[src/rtl/digit_display_pkg.sv]
// Shared constants for the 8-digit score/time display: segment patterns,
// digit-word field positions, slot-to-field map and converter state encoding.
package digit_display_pkg;

  localparam int unsigned NUM_SLOTS = 8;

  localparam logic [6:0] SEG_BLANK = 7'h7F;
  localparam logic [6:0] SEG_DASH  = 7'b0111111;

  localparam int unsigned THOUS_LSB  = 24;
  localparam int unsigned HUND_LSB   = 20;
  localparam int unsigned TENS_LSB   = 16;
  localparam int unsigned ONES_LSB   = 12;
  localparam int unsigned TENTHS_LSB = 8;
  localparam int unsigned POINTS_LSB = 0;

  typedef enum logic [2:0] {
    FLD_PTS_ONES,
    FLD_PTS_TENS,
    FLD_PTS_HUND,
    FLD_TENTHS,
    FLD_ONES,
    FLD_TENS,
    FLD_HUND,
    FLD_THOUS
  } field_e;

  typedef enum logic [1:0] {
    CONV_IDLE,
    CONV_SHIFT,
    CONV_LATCH
  } conv_state_e;

  function automatic field_e slot_field(input logic [2:0] slot);
    field_e f;
    unique case (slot)
      3'd0:    f = FLD_PTS_ONES;
      3'd1:    f = FLD_PTS_TENS;
      3'd2:    f = FLD_PTS_HUND;
      3'd3:    f = FLD_TENTHS;
      3'd4:    f = FLD_ONES;
      3'd5:    f = FLD_TENS;
      3'd6:    f = FLD_HUND;
      default: f = FLD_THOUS;
    endcase
    return f;
  endfunction

  // Active-low {g,f,e,d,c,b,a}; non-BCD codes show a dash.
  function automatic logic [6:0] seg_decode(input logic [3:0] bcd);
    logic [6:0] s;
    unique case (bcd)
      4'd0:    s = 7'b1000000;
      4'd1:    s = 7'b1111001;
      4'd2:    s = 7'b0100100;
      4'd3:    s = 7'b0110000;
      4'd4:    s = 7'b0011001;
      4'd5:    s = 7'b0010010;
      4'd6:    s = 7'b0000010;
      4'd7:    s = 7'b1111000;
      4'd8:    s = 7'b0000000;
      4'd9:    s = 7'b0010000;
      default: s = SEG_DASH;
    endcase
    return s;
  endfunction

endpackage

[src/rtl/digit_display_bin2bcd8.sv]
// Sequential 8-bit binary to 3-digit BCD converter (shift-add-3, 8 shifts,
// result presented on the 9th cycle with done high; start always restarts).
module bin2bcd8
  import digit_display_pkg::*;
(
  input  logic        clk,
  input  logic        reset,
  input  logic        start,
  input  logic [7:0]  bin,
  output logic        busy,
  output logic        done,
  output logic [11:0] bcd
);

  conv_state_e state_q;
  logic [19:0] sr_q;
  logic [2:0]  cnt_q;
  logic        busy_q;

  function automatic logic [19:0] shift_add3(input logic [19:0] s);
    logic [19:0] t;
    t = s;
    for (int unsigned i = 0; i < 3; i++) begin
      if (t[8 + 4*i +: 4] >= 4'd5) t[8 + 4*i +: 4] = t[8 + 4*i +: 4] + 4'd3;
    end
    return {t[18:0], 1'b0};
  endfunction

  always_ff @(posedge clk) begin
    if (!reset) begin
      state_q <= CONV_IDLE;
      sr_q    <= '0;
      cnt_q   <= '0;
      busy_q  <= 1'b0;
    end else if (start) begin
      state_q <= CONV_SHIFT;
      sr_q    <= {12'd0, bin};
      cnt_q   <= '0;
      busy_q  <= 1'b1;
    end else begin
      unique case (state_q)
        CONV_SHIFT: begin
          sr_q  <= shift_add3(sr_q);
          cnt_q <= cnt_q + 3'd1;
          if (cnt_q == 3'd7) state_q <= CONV_LATCH;
        end
        CONV_LATCH: begin
          state_q <= CONV_IDLE;
          busy_q  <= 1'b0;
        end
        default: ;
      endcase
    end
  end

  assign busy = busy_q;
  assign done = (state_q == CONV_LATCH);
  assign bcd  = sr_q[19:8];

endmodule

[src/rtl/digit_display.sv]
// Multiplexed 8-digit seven-segment driver: time digits plus binary points
// converted to BCD, with frame-synchronous snapshot and leading-zero blanking.
module digit_display
  import digit_display_pkg::*;
#(
  parameter int unsigned SCAN_DIV      = 65000,
  parameter int          BLANK_LEADING = 1
) (
  input  logic        clk,
  input  logic        reset,
  input  logic [27:0] digit,
  input  logic        freeze,
  output logic [7:0]  an,
  output logic [6:0]  seg,
  output logic        dp,
  output logic        busy
);

  localparam int unsigned PW = $clog2(SCAN_DIV);
  localparam logic [PW-1:0] PRESC_LAST = PW'(SCAN_DIV - 1);

  logic [PW-1:0] presc_q, presc_d;
  logic [2:0]    idx_q, idx_d;
  logic [27:8]   shadow_q;
  logic [11:0]   pts_q;
  logic [7:0]    an_q, an_d;
  logic [6:0]    seg_q, seg_d;
  logic          dp_q, dp_d;

  logic        tick, wrap, snap;
  logic        conv_done;
  logic [11:0] conv_bcd;

  assign tick = (presc_q == PRESC_LAST);
  assign wrap = tick && (idx_q == 3'(NUM_SLOTS - 1));
  assign snap = wrap && !freeze;

  bin2bcd8 u_conv (
    .clk   (clk),
    .reset (reset),
    .start (snap),
    .bin   (digit[POINTS_LSB +: 8]),
    .busy  (busy),
    .done  (conv_done),
    .bcd   (conv_bcd)
  );

  field_e     fld;
  logic [3:0] nib;
  logic       blank;
  logic [3:0] th, hu, te, on, tt, ph, pt, po;

  always_comb begin
    presc_d = tick ? '0 : presc_q + 1'b1;
    idx_d   = tick ? idx_q + 3'd1 : idx_q;

    th = shadow_q[THOUS_LSB  +: 4];
    hu = shadow_q[HUND_LSB   +: 4];
    te = shadow_q[TENS_LSB   +: 4];
    on = shadow_q[ONES_LSB   +: 4];
    tt = shadow_q[TENTHS_LSB +: 4];
    po = pts_q[3:0];
    pt = pts_q[7:4];
    ph = pts_q[11:8];

    fld   = slot_field(idx_q);
    nib   = '0;
    blank = 1'b0;
    unique case (fld)
      FLD_PTS_ONES: nib = po;
      FLD_PTS_TENS: begin nib = pt; blank = (ph == 4'd0) && (pt == 4'd0); end
      FLD_PTS_HUND: begin nib = ph; blank = (ph == 4'd0); end
      FLD_TENTHS:   nib = tt;
      FLD_ONES:     nib = on;
      FLD_TENS:     begin nib = te; blank = (th == 4'd0) && (hu == 4'd0) && (te == 4'd0); end
      FLD_HUND:     begin nib = hu; blank = (th == 4'd0) && (hu == 4'd0); end
      default:      begin nib = th; blank = (th == 4'd0); end
    endcase

    seg_d = ((BLANK_LEADING != 0) && blank) ? SEG_BLANK : seg_decode(nib);
    an_d  = '1;
    an_d[idx_q] = 1'b0;
    dp_d  = (fld != FLD_ONES);
  end

  always_ff @(posedge clk) begin
    if (!reset) begin
      presc_q  <= '0;
      idx_q    <= '0;
      shadow_q <= '0;
      pts_q    <= '0;
      an_q     <= '1;
      seg_q    <= SEG_BLANK;
      dp_q     <= 1'b1;
    end else begin
      presc_q <= presc_d;
      idx_q   <= idx_d;
      if (snap)      shadow_q <= digit[27:8];
      if (conv_done) pts_q    <= conv_bcd;
      an_q  <= an_d;
      seg_q <= seg_d;
      dp_q  <= dp_d;
    end
  end

  assign an  = an_q;
  assign seg = seg_q;
  assign dp  = dp_q;

endmodule
[config.mk]
export PLATFORM = asap7
export DESIGN_NAME = digit_display
export DESIGN_NICKNAME = d
export VERILOG_FILES = /design/src/rtl/digit_display_pkg.sv /design/src/rtl/digit_display_bin2bcd8.sv /design/src/rtl/digit_display.sv
export SDC_FILE = /design/constraint.sdc
export NUM_CORES = 1
export LEC_CHECK = 0
export ABC_AREA = 1
export BUFFER_PORTS_ARGS = -buffer_cell BUFx2_ASAP7_75t_R
export CELL_PAD_IN_SITES_DETAIL_PLACEMENT = 1
export CELL_PAD_IN_SITES_GLOBAL_PLACEMENT = 1
export CORE_ASPECT_RATIO = 1.2
export CORE_MARGIN = 1.2
export CORE_UTILIZATION = 49
export CORNER = TC
export DETAILED_ROUTE_END_ITERATION = 7
export GPL_ROUTABILITY_DRIVEN = 0
export HOLD_SLACK_MARGIN = 10.0
export PLACE_DENSITY_LB_ADDON = 0.15
export SLEW_MARGIN = 20
export SYNTH_ARGS = -nofsm -noshare
export SYNTH_HDL_FRONTEND = slang
export SYNTH_SLANG_ARGS = --single-unit
[constraint.sdc]
# times in ps, capacitances in fF
create_clock -name clk -period 476 [get_ports clk]
set_clock_uncertainty 5 [all_clocks]
set_input_delay 23.8 -clock clk [delete_from_list [all_inputs] [get_ports clk]]
set_output_delay 23.8 -clock clk [all_outputs]
set_load 2 [all_outputs]
==> metrics.md, run 1 <==
| Metric | Value |
|---|---|
| Status | finished, final reports clean |
| N_diodes | 0 |
| Initial Util | 0.506 |
| Via-to-Cell Ratio | 6.30 |
| Top cell type's share of synthesized area | 0.356 |
| Syn-to-layout area delta | 13.3% |
| Synth Instances | 616 |
| Inserted Clock Buffers | 9 |
| Setup slack, reg-to-reg | 55 ps |
| CP max FO | 39 |
| CP endpoint kind | flop |
| Worst Hold Class | in -> reg |
| Synth top area cells | DFFHQNx1 (36%), NOR2x1 (9.3%), OA21x2 (6.9%), NAND2x1 (6.4%), INVx1 (5.1%) |
| Core box area | 149 sq um |
| Nets | 733 |
| CTS tree | done |
| Vias in the first global route | 5230 |
| Drt first pass iters | 4 |
| PD cells | 4880 nW/um^2 |
| Fin crit share | 0.884 |
| Fraction of layout cells with a size suffix above 1 | 0.332 |
| Clock transition at path regs | 29 ps |
| H-Tree Depth | 3 |
| Max IR drop VDD | 3550 uV |
| Root buffer cell | BUFx4 |
| Syn_nets | 647 |
| Post-synth top flop | DFFHQNx1 |
| Total internal power | 324 uW |
| CP required | 534 ps |
| Hold path cells | 6 |
| Standard-cell row count | 49 |
| Clk pwr share | 0.398 |
| Final WL | 1.48 mm |
| Post-Syn Area | 75.3 sq um |
| Leak | 81.5 nW |
| Final Critical Period | 421 ps |
| Least-Margin Pin Slew | 150 ps |
| Kind of critical path | reg -> reg |
| Final setup violating endpoints | 0 |
| Hold Vio Cnt, Final | 0 |
| Max Freq | 2380 MHz |
| Post-route DRC | 0 |
| Filler Cell Count | 1163 |
| R2R cell count | 8 |
| Global-route wire length before repair | 2.45 mm |
| Height of the die | 16.0 um |
| Initial DRC Count | 44 |
| Setup TNS | 0 ps |
| CTS max path bufs | 2 |
| Logic gate share of total power | 0.053 |
| Routed Antenna Nets | 0 |
| Net Sw Frac | 0.222 |
| Detailed Place HPWL | 1.13 mm |
| Synth area leader | DFFHQNx1 |
| Register bit total from synthesis | 92 |
| Total clock sinks | 92 |
| Pin count of the biggest net entering global routing | 40 |
| Switching power | 92.4 uW |
| Via count | 5073 |
| Drt wl/cell | 1.83 um |
| Arrival @ worst endpoint | 479 ps |
| Seq pwr share | 0.549 |
| Synth async-reset ratio | 0 |
| Setup crit start kind | flop |
| Yosys Warn Count | 1 |
| Post-Route Utilization | 0.574 |
| PortBufs | 47 |
| RSZ-0062 raised after global routing | no |
| Chip width | 13.7 um |
| Max-slew violation count | 0 |
| Syn avg cell area | 0.122 sq um |
| Global Route Usage Sum | 0.0844 |
| Seq/Total Area, Yosys | 0.356 |
| GRT overflow | 0 |
| Clock latency on the worst-skew pair | 67 ps |
| Max-slew headroom | 0.531 |
| Die ar. | 219 sq um |
| # IOs | 48 |
| Netlist cell types | 32 |
| MaxCap Viol Count | 0 |
-- synth_stat cells (13+ instances only) --
cell      instances
BUFx2            16
NOR2x1           80
DFFHQNx1         92
INVx1            88
AND3x1           26
OA21x2           51
AOI21x1          31
AND2x2           38
NOR3x1           14
NAND3x1          13
AO21x1           25
OAI21x1          27
NAND2x1          55
-- per-stage QoR --
stage	std cells	worst slack [ps]	hold slack, ps	total power [mW]	cell area (sq um)
global placement	740	80.3	51.6	0.253	79.4
CTS	805	62.6	13.0	0.419	85.2
detailed placement	740	69.3	52.0	0.254	79.4
finish	805	55.2	14.6	0.416	85.2
global route	805	46.6	12.8	0.426	85.2
floorplan	616	171	47.2	0.248	75.3
-- logic make-up after synthesis --
group / Yosys count / share of synthesized area
buffers and inverters: 119 / 0.0912
AOI/OAI and AO/OA: 142 / 0.205
and+or+nand+nor: 259 / 0.339
xor gates and xnor gates: 4 / 0.00852
DFF: 92 / 0.356
-- per-layer routing --
metal,GRT usage,vias up,wire [um],part of all wire
M4,0.0234,31,63,0.043
M6,0,0,0,0
M5,0.0224,0,35,0.024
M1,-,2131,-,-
M2,0.165,2780,546,0.37
M3,0.194,131,830,0.56
M7,0,-,0,0
-- cell usage in the layout, fill, tap and decap left out, drive strengths merged --
cell type    n
OR3          7
AOI21       31
NOR3        14
OR2          8
XOR2         3
OAI22        3
AND2        38
OR4          1
BUF        114
NAND2       59
NOR2        86
AOI22        1
AND3        26
AO21        25
AO211        1
NAND3       14
OA21        51
XNOR2        1
AO221        3
INV         96
AND4         6
DFFHQN      92
OAI21       27
-- layout make-up --
type | count | area (sq um) | share of cell area
Clock inverter | 3 | 0.262 | 0.00308
Multi-Input combinational cell | 405 | 41.6 | 0.488
Tap cell | 98 | 2.86 | 0.0335
Inverter | 93 | 4.30 | 0.0505
Sequential cell | 92 | 26.8 | 0.315
Timing Repair Buffer | 101 | 7.44 | 0.0872
Clock buffer | 13 | 1.98 | 0.0233
-- critical path, stage by stage, from the launching register on --
cell	delay (ps)
DFFHQNx1	90
NOR2x2	45
NAND2x2	37
NOR2x2	39
INVx6	25
NOR2x2	27
BUFx3	55
AND2x2	44
OA21x2	24
-- state kept, by name (all words and copies together), names as in the netlist --
name            count
shadow_q           20
u_conv.sr_q        20
presc_q            16
pts_q              12
an                  7
seg                 7
idx_q               3
u_conv.cnt_q        3
u_conv.state_q      2
dp                  1
u_conv.busy         1
-- timing repair --
action                                 in CTS  in global routing
hold buffers                               49                  0
setup buffers                               0                  0
endpoints found under the hold margin      28                  0
resized for setup                           0                  0
-- final timing paths --
kind | endpoint | startpoint
worst max-delay path | shadow_q[25] | idx_q[0]
worst min-delay path | u_conv.sr_q[4] | digit[4]
worst max register to register | shadow_q[25] | idx_q[0]
worst min register to register | pts_q[3] | pts_q[3]
-- power by group through the flow --
stage / clock, mW / sequential, mW / combinational, mW
global placement: 0 / 0.238 / 0.0151
CTS: 0.169 / 0.228 / 0.0221
global route: 0.175 / 0.228 / 0.0233
floorplan: 0 / 0.238 / 0.00959
finish: 0.166 / 0.228 / 0.0221
detailed placement: 0 / 0.238 / 0.0153
No activity file was read; power rests on OpenSTA's default activity.
==> run 2, diff against run 1 <==
- REMOVE_ABC_BUFFERS: unset -> 1
==> metrics.md, run 2 (synthesized netlist as in run 1, its figures left out) <==
| Metric | Value |
|---|---|
| Filler Cell Count | 1128 (-3.0%) |
| Arrival @ worst endpoint | 472 ps (-7 ps) |
| CP endpoint kind | flop |
| R2R cell count | 8 (unchanged) |
| Pin count of the biggest net entering global routing | 25 (-38%) |
| Status | finished, final reports clean |
| Setup crit start kind | flop |
| CP top delay family | simple AND/OR/NAND/NOR gates |
| GRT overflow | 0 (unchanged) |
| WHS Endpoint | dp |
| Max-slew headroom | 0.550 (+0.0189) |
| Root buffer cell | BUFx4 |
| Clk pwr share | 0.382 (-0.016) |
| Clock transition at path regs | 28 ps (about the same) |
| PortBufs | 47 (unchanged) |
| Global-route wire length before repair | 2.51 mm (+2.3%) |
| Setup slack, reg-to-reg | 62 ps (+7 ps) |
| Crit path top cell by count | NOR2x2 |
| Global Route Usage Sum | 0.0870 (+0.00259) |
| Drt wl/cell | 1.87 um (+1.8%) |
| Critical path, cell by cell | NOR2x2 > NAND2x2 > NOR2x2 > INVx6 > NOR2x2 > BUFx3 > AND2x2 > OA21x2 |
| Clock latency on the worst-skew pair | 67 ps (about the same) |
| Standard-cell row count | 49 (unchanged) |
| Via count | 5069 (-0.079%) |
| Height of the die | 16.0 um (unchanged) |
| Critical Path Source | idx_q[1] |
| Max Freq | 2410 MHz (+1.6%) |
| Syn-to-layout area delta | 13.3% (about the same) |
| Net Sw Frac | 0.230 (+0.00834) |
| Hold path cells | 3 (-3) |
| Initial Util | 0.506 (unchanged) |
| Biggest regs | shadow_q: 20 flops, u_conv.sr_q: 20 flops, presc_q: 16 flops |
| Seq pwr share | 0.562 (+0.013) |
| Total internal power | 313 uW (-3.5%) |
| Final setup violating endpoints | 0 (unchanged) |
| Max IR drop VDD | 3470 uV (-2.1%) |
| # IOs | 48 (unchanged) |
| WP buf/inv | 2 (unchanged) |
| Final WL | 1.51 mm (+2.2%) |
| Via-to-Cell Ratio | 6.27 (-0.45%) |
| Worst path slowest cell | DFFHQNx1 |
| Fin crit share | 0.870 (-0.0137) |
| Kind of critical path | reg -> reg |
| Largest stage delay, worst path | 103 ps (+13 ps) |
| Power, Total | 406 uW (-2.4%) |
| Drt first pass iters | 4 (unchanged) |
| Most common cell after layout, fill and taps aside | BUFx2 |
| H-Tree Depth | 3 (unchanged) |
| R2r startpoint | idx_q[1] |
| Detailed-routing wirelength on M2 | 561 um (+2.7%) |
| M3 WL | 833 um (+0.36%) |
| Hold Vio Cnt, Final | 0 (unchanged) |
| Die ar. | 219 sq um (unchanged) |
| Min-delay src | reset |
| Worst Hold Class | in -> reg |
| Setup TNS | 0 ps (unchanged) |
| N_diodes | 0 (unchanged) |
| Switching power | 93.5 uW (+1.2%) |
| PD cells | 4760 nW/um^2 (-2.5%) |
| Nets | 736 (+0.41%) |
| Post-Route Utilization | 0.574 (about the same) |
| Least-Margin Pin Slew | 144 ps (-6.04 ps) |
| Max-slew violation count | 0 (unchanged) |
| CP max FO | 24 (-38%) |
| RR Endpoint | shadow_q[20] |
| Logic gate share of total power | 0.055 (+0.002) |
| Total clock sinks | 92 (unchanged) |
| RSZ-0062 raised after global routing | no |
| Fraction of layout cells with a size suffix above 1 | 0.335 (+0.00282) |
| Detailed Place HPWL | 1.12 mm (-1.2%) |
| CTS max path bufs | 2 (unchanged) |
| MaxCap Viol Count | 0 (unchanged) |
| DR WL M4 | 77 um (+22%) |
| Post-route DRC | 0 (unchanged) |
| Vias in the first global route | 5346 (+2.2%) |
| CTS tree | done |
| Final Critical Period | 414 ps (-6.54 ps) |
| Initial DRC Count | 91 (+110%) |
| CP required | 534 ps (about the same) |
| Leak | 81.5 nW (about the same) |
| Commonest cells after routing, fill and taps aside | BUFx2 (98), DFFHQNx1 (92), INVx1 (88) |
| Inserted Clock Buffers | 9 (unchanged) |
| Chip width | 13.7 um (unchanged) |
| Routed Antenna Nets | 0 (unchanged) |
| Core box area | 149 sq um (unchanged) |
run 2: worst min-delay path: cells and delay by family:
| kind | cells | cell delay, ps |
|---|---|---|
| and+or+nand+nor | 1 | 15 |
| buffers and inverters | 2 | 60 |
run 2: worst max path at each step:
stage,to,cells past startpoint
2_1_floorplan,u_conv.cnt_q[0],7
5_1_grt,shadow_q[20],8
3_5_place_dp,shadow_q[24],8
4_1_cts,shadow_q[20],8
3_3_place_gp,shadow_q[20],8
6_report,shadow_q[20],8
run 2: area by class of cell:
cell class	count	area, sq um	share of cell area
clock inverter	3	0.292	0.00342
sequential	92	26.8	0.315
multi-input combinational	405	41.6	0.487
clock buffer	13	1.75	0.0205
timing repair buffer	104	7.68	0.0901
tap	98	2.86	0.0335
inverter	93	4.30	0.0504
run 2: per-stage QoR:
step	instance area, sq um	hold slack, ps	setup WS (ps)	instances
after global routing	85.3	15.1	51.3	808
final	85.3	15.4	61.7	808
after detailed placement	79.6	53.5	73.5	742
after floorplan	72.7	14.9	9.30	590
after global placement	79.6	52.3	84.9	742
after CTS	85.3	13.0	67.5	808
run 2: layer usage:
layer | track usage | vias up | part of all wire
M7 | 0 | - | 0
M6 | 0 | 0 | 0
M5 | 0.0224 | 0 | 0.023
M4 | 0.0246 | 33 | 0.051
M3 | 0.203 | 145 | 0.55
M2 | 0.167 | 2754 | 0.37
M1 | - | 2137 | -
run 2: power by group through the flow:
stage               logic, mW  registers, mW  clock network [mW]
global route           0.0239          0.228               0.165
CTS                    0.0224          0.228               0.158
global placement       0.0155          0.238                   0
floorplan             0.00717          0.238                   0
finish                 0.0225          0.228               0.155
detailed placement     0.0155          0.238                   0
run 2: what timing repair did:
action | in CTS | in global routing
setup buffers | 0 | 0
gates resized for setup | 0 | 0
hold buffers | 50 | 0
endpoints found under the hold margin | 32 | 0
==> run 3, diff against run 2 <==
- CORE_UTILIZATION: 49 -> 30
==> metrics.md, run 3 (synthesized netlist as in run 1, its figures left out) <==
| Metric | Value |
|---|---|
| Most common cell after layout, fill and taps aside | BUFx2 |
| Fraction of layout cells with a size suffix above 1 | 0.335 (unchanged) |
| CP max FO | 25 (+4.2%) |
| Setup crit start kind | flop |
| # IOs | 48 (unchanged) |
| Clock latency on the worst-skew pair | 67 ps (about the same) |
| RSZ-0062 raised after global routing | no |
| N_diodes | 0 (unchanged) |
| GRT overflow | 0 (unchanged) |
| Core box area | 244 sq um (+64%) |
| Critical path, cell by cell | NOR2x2 > NAND2x2 > NOR2x2 > INVx6 > NOR2x2 > BUFx3 > AND2x2 > OA21x2 |
| CP required | 536 ps (+2 ps) |
| Max IR drop VDD | 1850 uV (-47%) |
| Nets | 737 (+0.14%) |
| Clock transition at path regs | 28 ps (about the same) |
| Max-slew violation count | 0 (unchanged) |
| Drt wl/cell | 1.86 um (-0.21%) |
| MaxCap Viol Count | 0 (unchanged) |
| Pre-CTS WS | 85.3 ps (+11.8 ps) |
| Register area | 26.8 sq um (unchanged) |
| Chip width | 16.9 um (+23%) |
| PostCTS Resize Cnt | 0 (unchanged) |
| Commonest cells after routing, fill and taps aside | BUFx2 (98), DFFHQNx1 (92), INVx1 (88) |
| Global-route wire length before repair | 2.49 mm (-0.92%) |
| Filler Cell Count | 1466 (+30%) |
| Arrival @ worst endpoint | 459 ps (-13 ps) |
| DP Area | 80.5 sq um (+1.1%) |
| CP endpoint kind | flop |
| Least-Margin Pin Slew | 145 ps (+0.464 ps) |
| Pin count of the biggest net entering global routing | 36 (+44%) |
| Design area | 86.4 sq um (+1.3%) |
| Die ar. | 333 sq um (+52%) |
| Height of the die | 19.8 um (+24%) |
| Inserted Clock Buffers | 9 (unchanged) |
| CTS max path bufs | 2 (unchanged) |
| Max-slew headroom | 0.548 (-0.00145) |
| Vias in the first global route | 5090 (-4.8%) |
| Total clock sinks | 92 (unchanged) |
| Standard-cell row count | 63 (+29%) |
| Status | finished, final reports clean |
| Final WL | 1.56 mm (+3.2%) |
| Fin crit share | 0.839 (-0.0312) |
| Worst path slowest cell | DFFHQNx1 |
| Detailed Place HPWL | 1.21 mm (+8.2%) |
| PortBufs | 47 (unchanged) |
| Worst Hold Class | in -> reg |
| Initial DRC Count | 66 (-27%) |
| Crit path top cell by count | NOR2x2 |
| Hold Vio Cnt, Final | 0 (unchanged) |
| Multi-input logic area | 41.6 sq um (unchanged) |
| WP buf/inv | 2 (unchanged) |
| Drt first pass iters | 3 (-1) |
| Kind of critical path | reg -> reg |
| Worst setup margin | 76.6 ps (+14.8 ps) |
| Initial Util | 0.308 (-0.198) |
| Setup TNS | 0 ps (unchanged) |
| Biggest regs | shadow_q: 20 flops, u_conv.sr_q: 20 flops, presc_q: 16 flops |
| Global Route Usage Sum | 0.0586 (-0.0284) |
| Final setup violating endpoints | 0 (unchanged) |
| Via count | 5030 (-0.77%) |
| H-Tree Depth | 3 (unchanged) |
| Post-Route Utilization | 0.354 (-0.220) |
| Routed Antenna Nets | 0 (unchanged) |
| Via-to-Cell Ratio | 6.02 (-4.1%) |
| Final Critical Period | 399 ps (-14.8 ps) |
| Syn-to-layout area delta | 14.8% |
| PD cells | 4890 nW/um^2 (+2.6%) |
| Post-route DRC | 0 (unchanged) |
| CTS tree | done |
| Max Freq | 2500 MHz (+3.7%) |
| CP top delay family | simple AND/OR/NAND/NOR gates |
| Largest stage delay, worst path | 104 ps (about the same) |
| Leak | 82.1 nW (+0.79%) |
| Root buffer cell | BUFx4 |
-- run 3: cell count changes in the layout (fill, tap and decap cells not counted), sizes merged --
cell and change:
INV -2, BUF +2
-- run 3: worst reg2reg max path: stages (launching register included) --
cell and delay (ps):
DFFHQNx1 104, NOR2x2 50, NAND2x2 38, NOR2x2 39
INVx6 30, NOR2x2 21, BUFx3 43, AND2x2 46
OA21x2 24
-- run 3: final cells by class --
cell class	count	share of cell area
Clock buffer	14	0.0253
Clock inverter	1	0.000844
Inverter	93	0.0498
Multi-Input combinational cell	405	0.481
Sequential cell	92	0.310
Tap cell	126	0.0425
Timing Repair Buffer	105	0.0899
-- run 3: final timing paths --
kind / start / end / depth (start not counted) / slack (ps)
worst min register to register: pts_q[2] / pts_q[2] / 1 / 51
worst max register to register: idx_q[1] / shadow_q[21] / 8 / 77
worst max-delay path: idx_q[1] / shadow_q[21] / 8 / 77
worst min-delay path: digit[6] / u_conv.sr_q[6] / 6 / 14
-- run 3: metal layers --
metal	vias up	wire, um	track usage
M7	-	0	0
M4	41	42	0.0107
M1	2138	-	-
M6	0	0	0
M2	2748	621	0.117
M3	103	840	0.133
M5	0	53	0.0204
-- run 3: timing repair --
item                      4_1_cts  5_1_grt
hold buffers                   50        0
setup buffers                   0        0
hold endpoints to repair       30        0
-- run 3: stage by stage --
stage	cells	power, mW	hold slack (ps)
4_1_cts	836	0.426	10.8
3_3_place_gp	771	0.254	52.0
6_report	836	0.422	13.9
2_1_floorplan	590	0.245	14.9
5_1_grt	836	0.434	10.3
3_5_place_dp	771	0.254	52.4
-- run 3: power by group --
part | internal (mW) | leakage (nW) | switching [mW]
combinational | 0.0116 | 58.9 | 0.0105
sequential | 0.228 | 20.1 | 0.000779
clock | 0.0913 | 3.10 | 0.0804
total | 0.331 | 82.1 | 0.0917
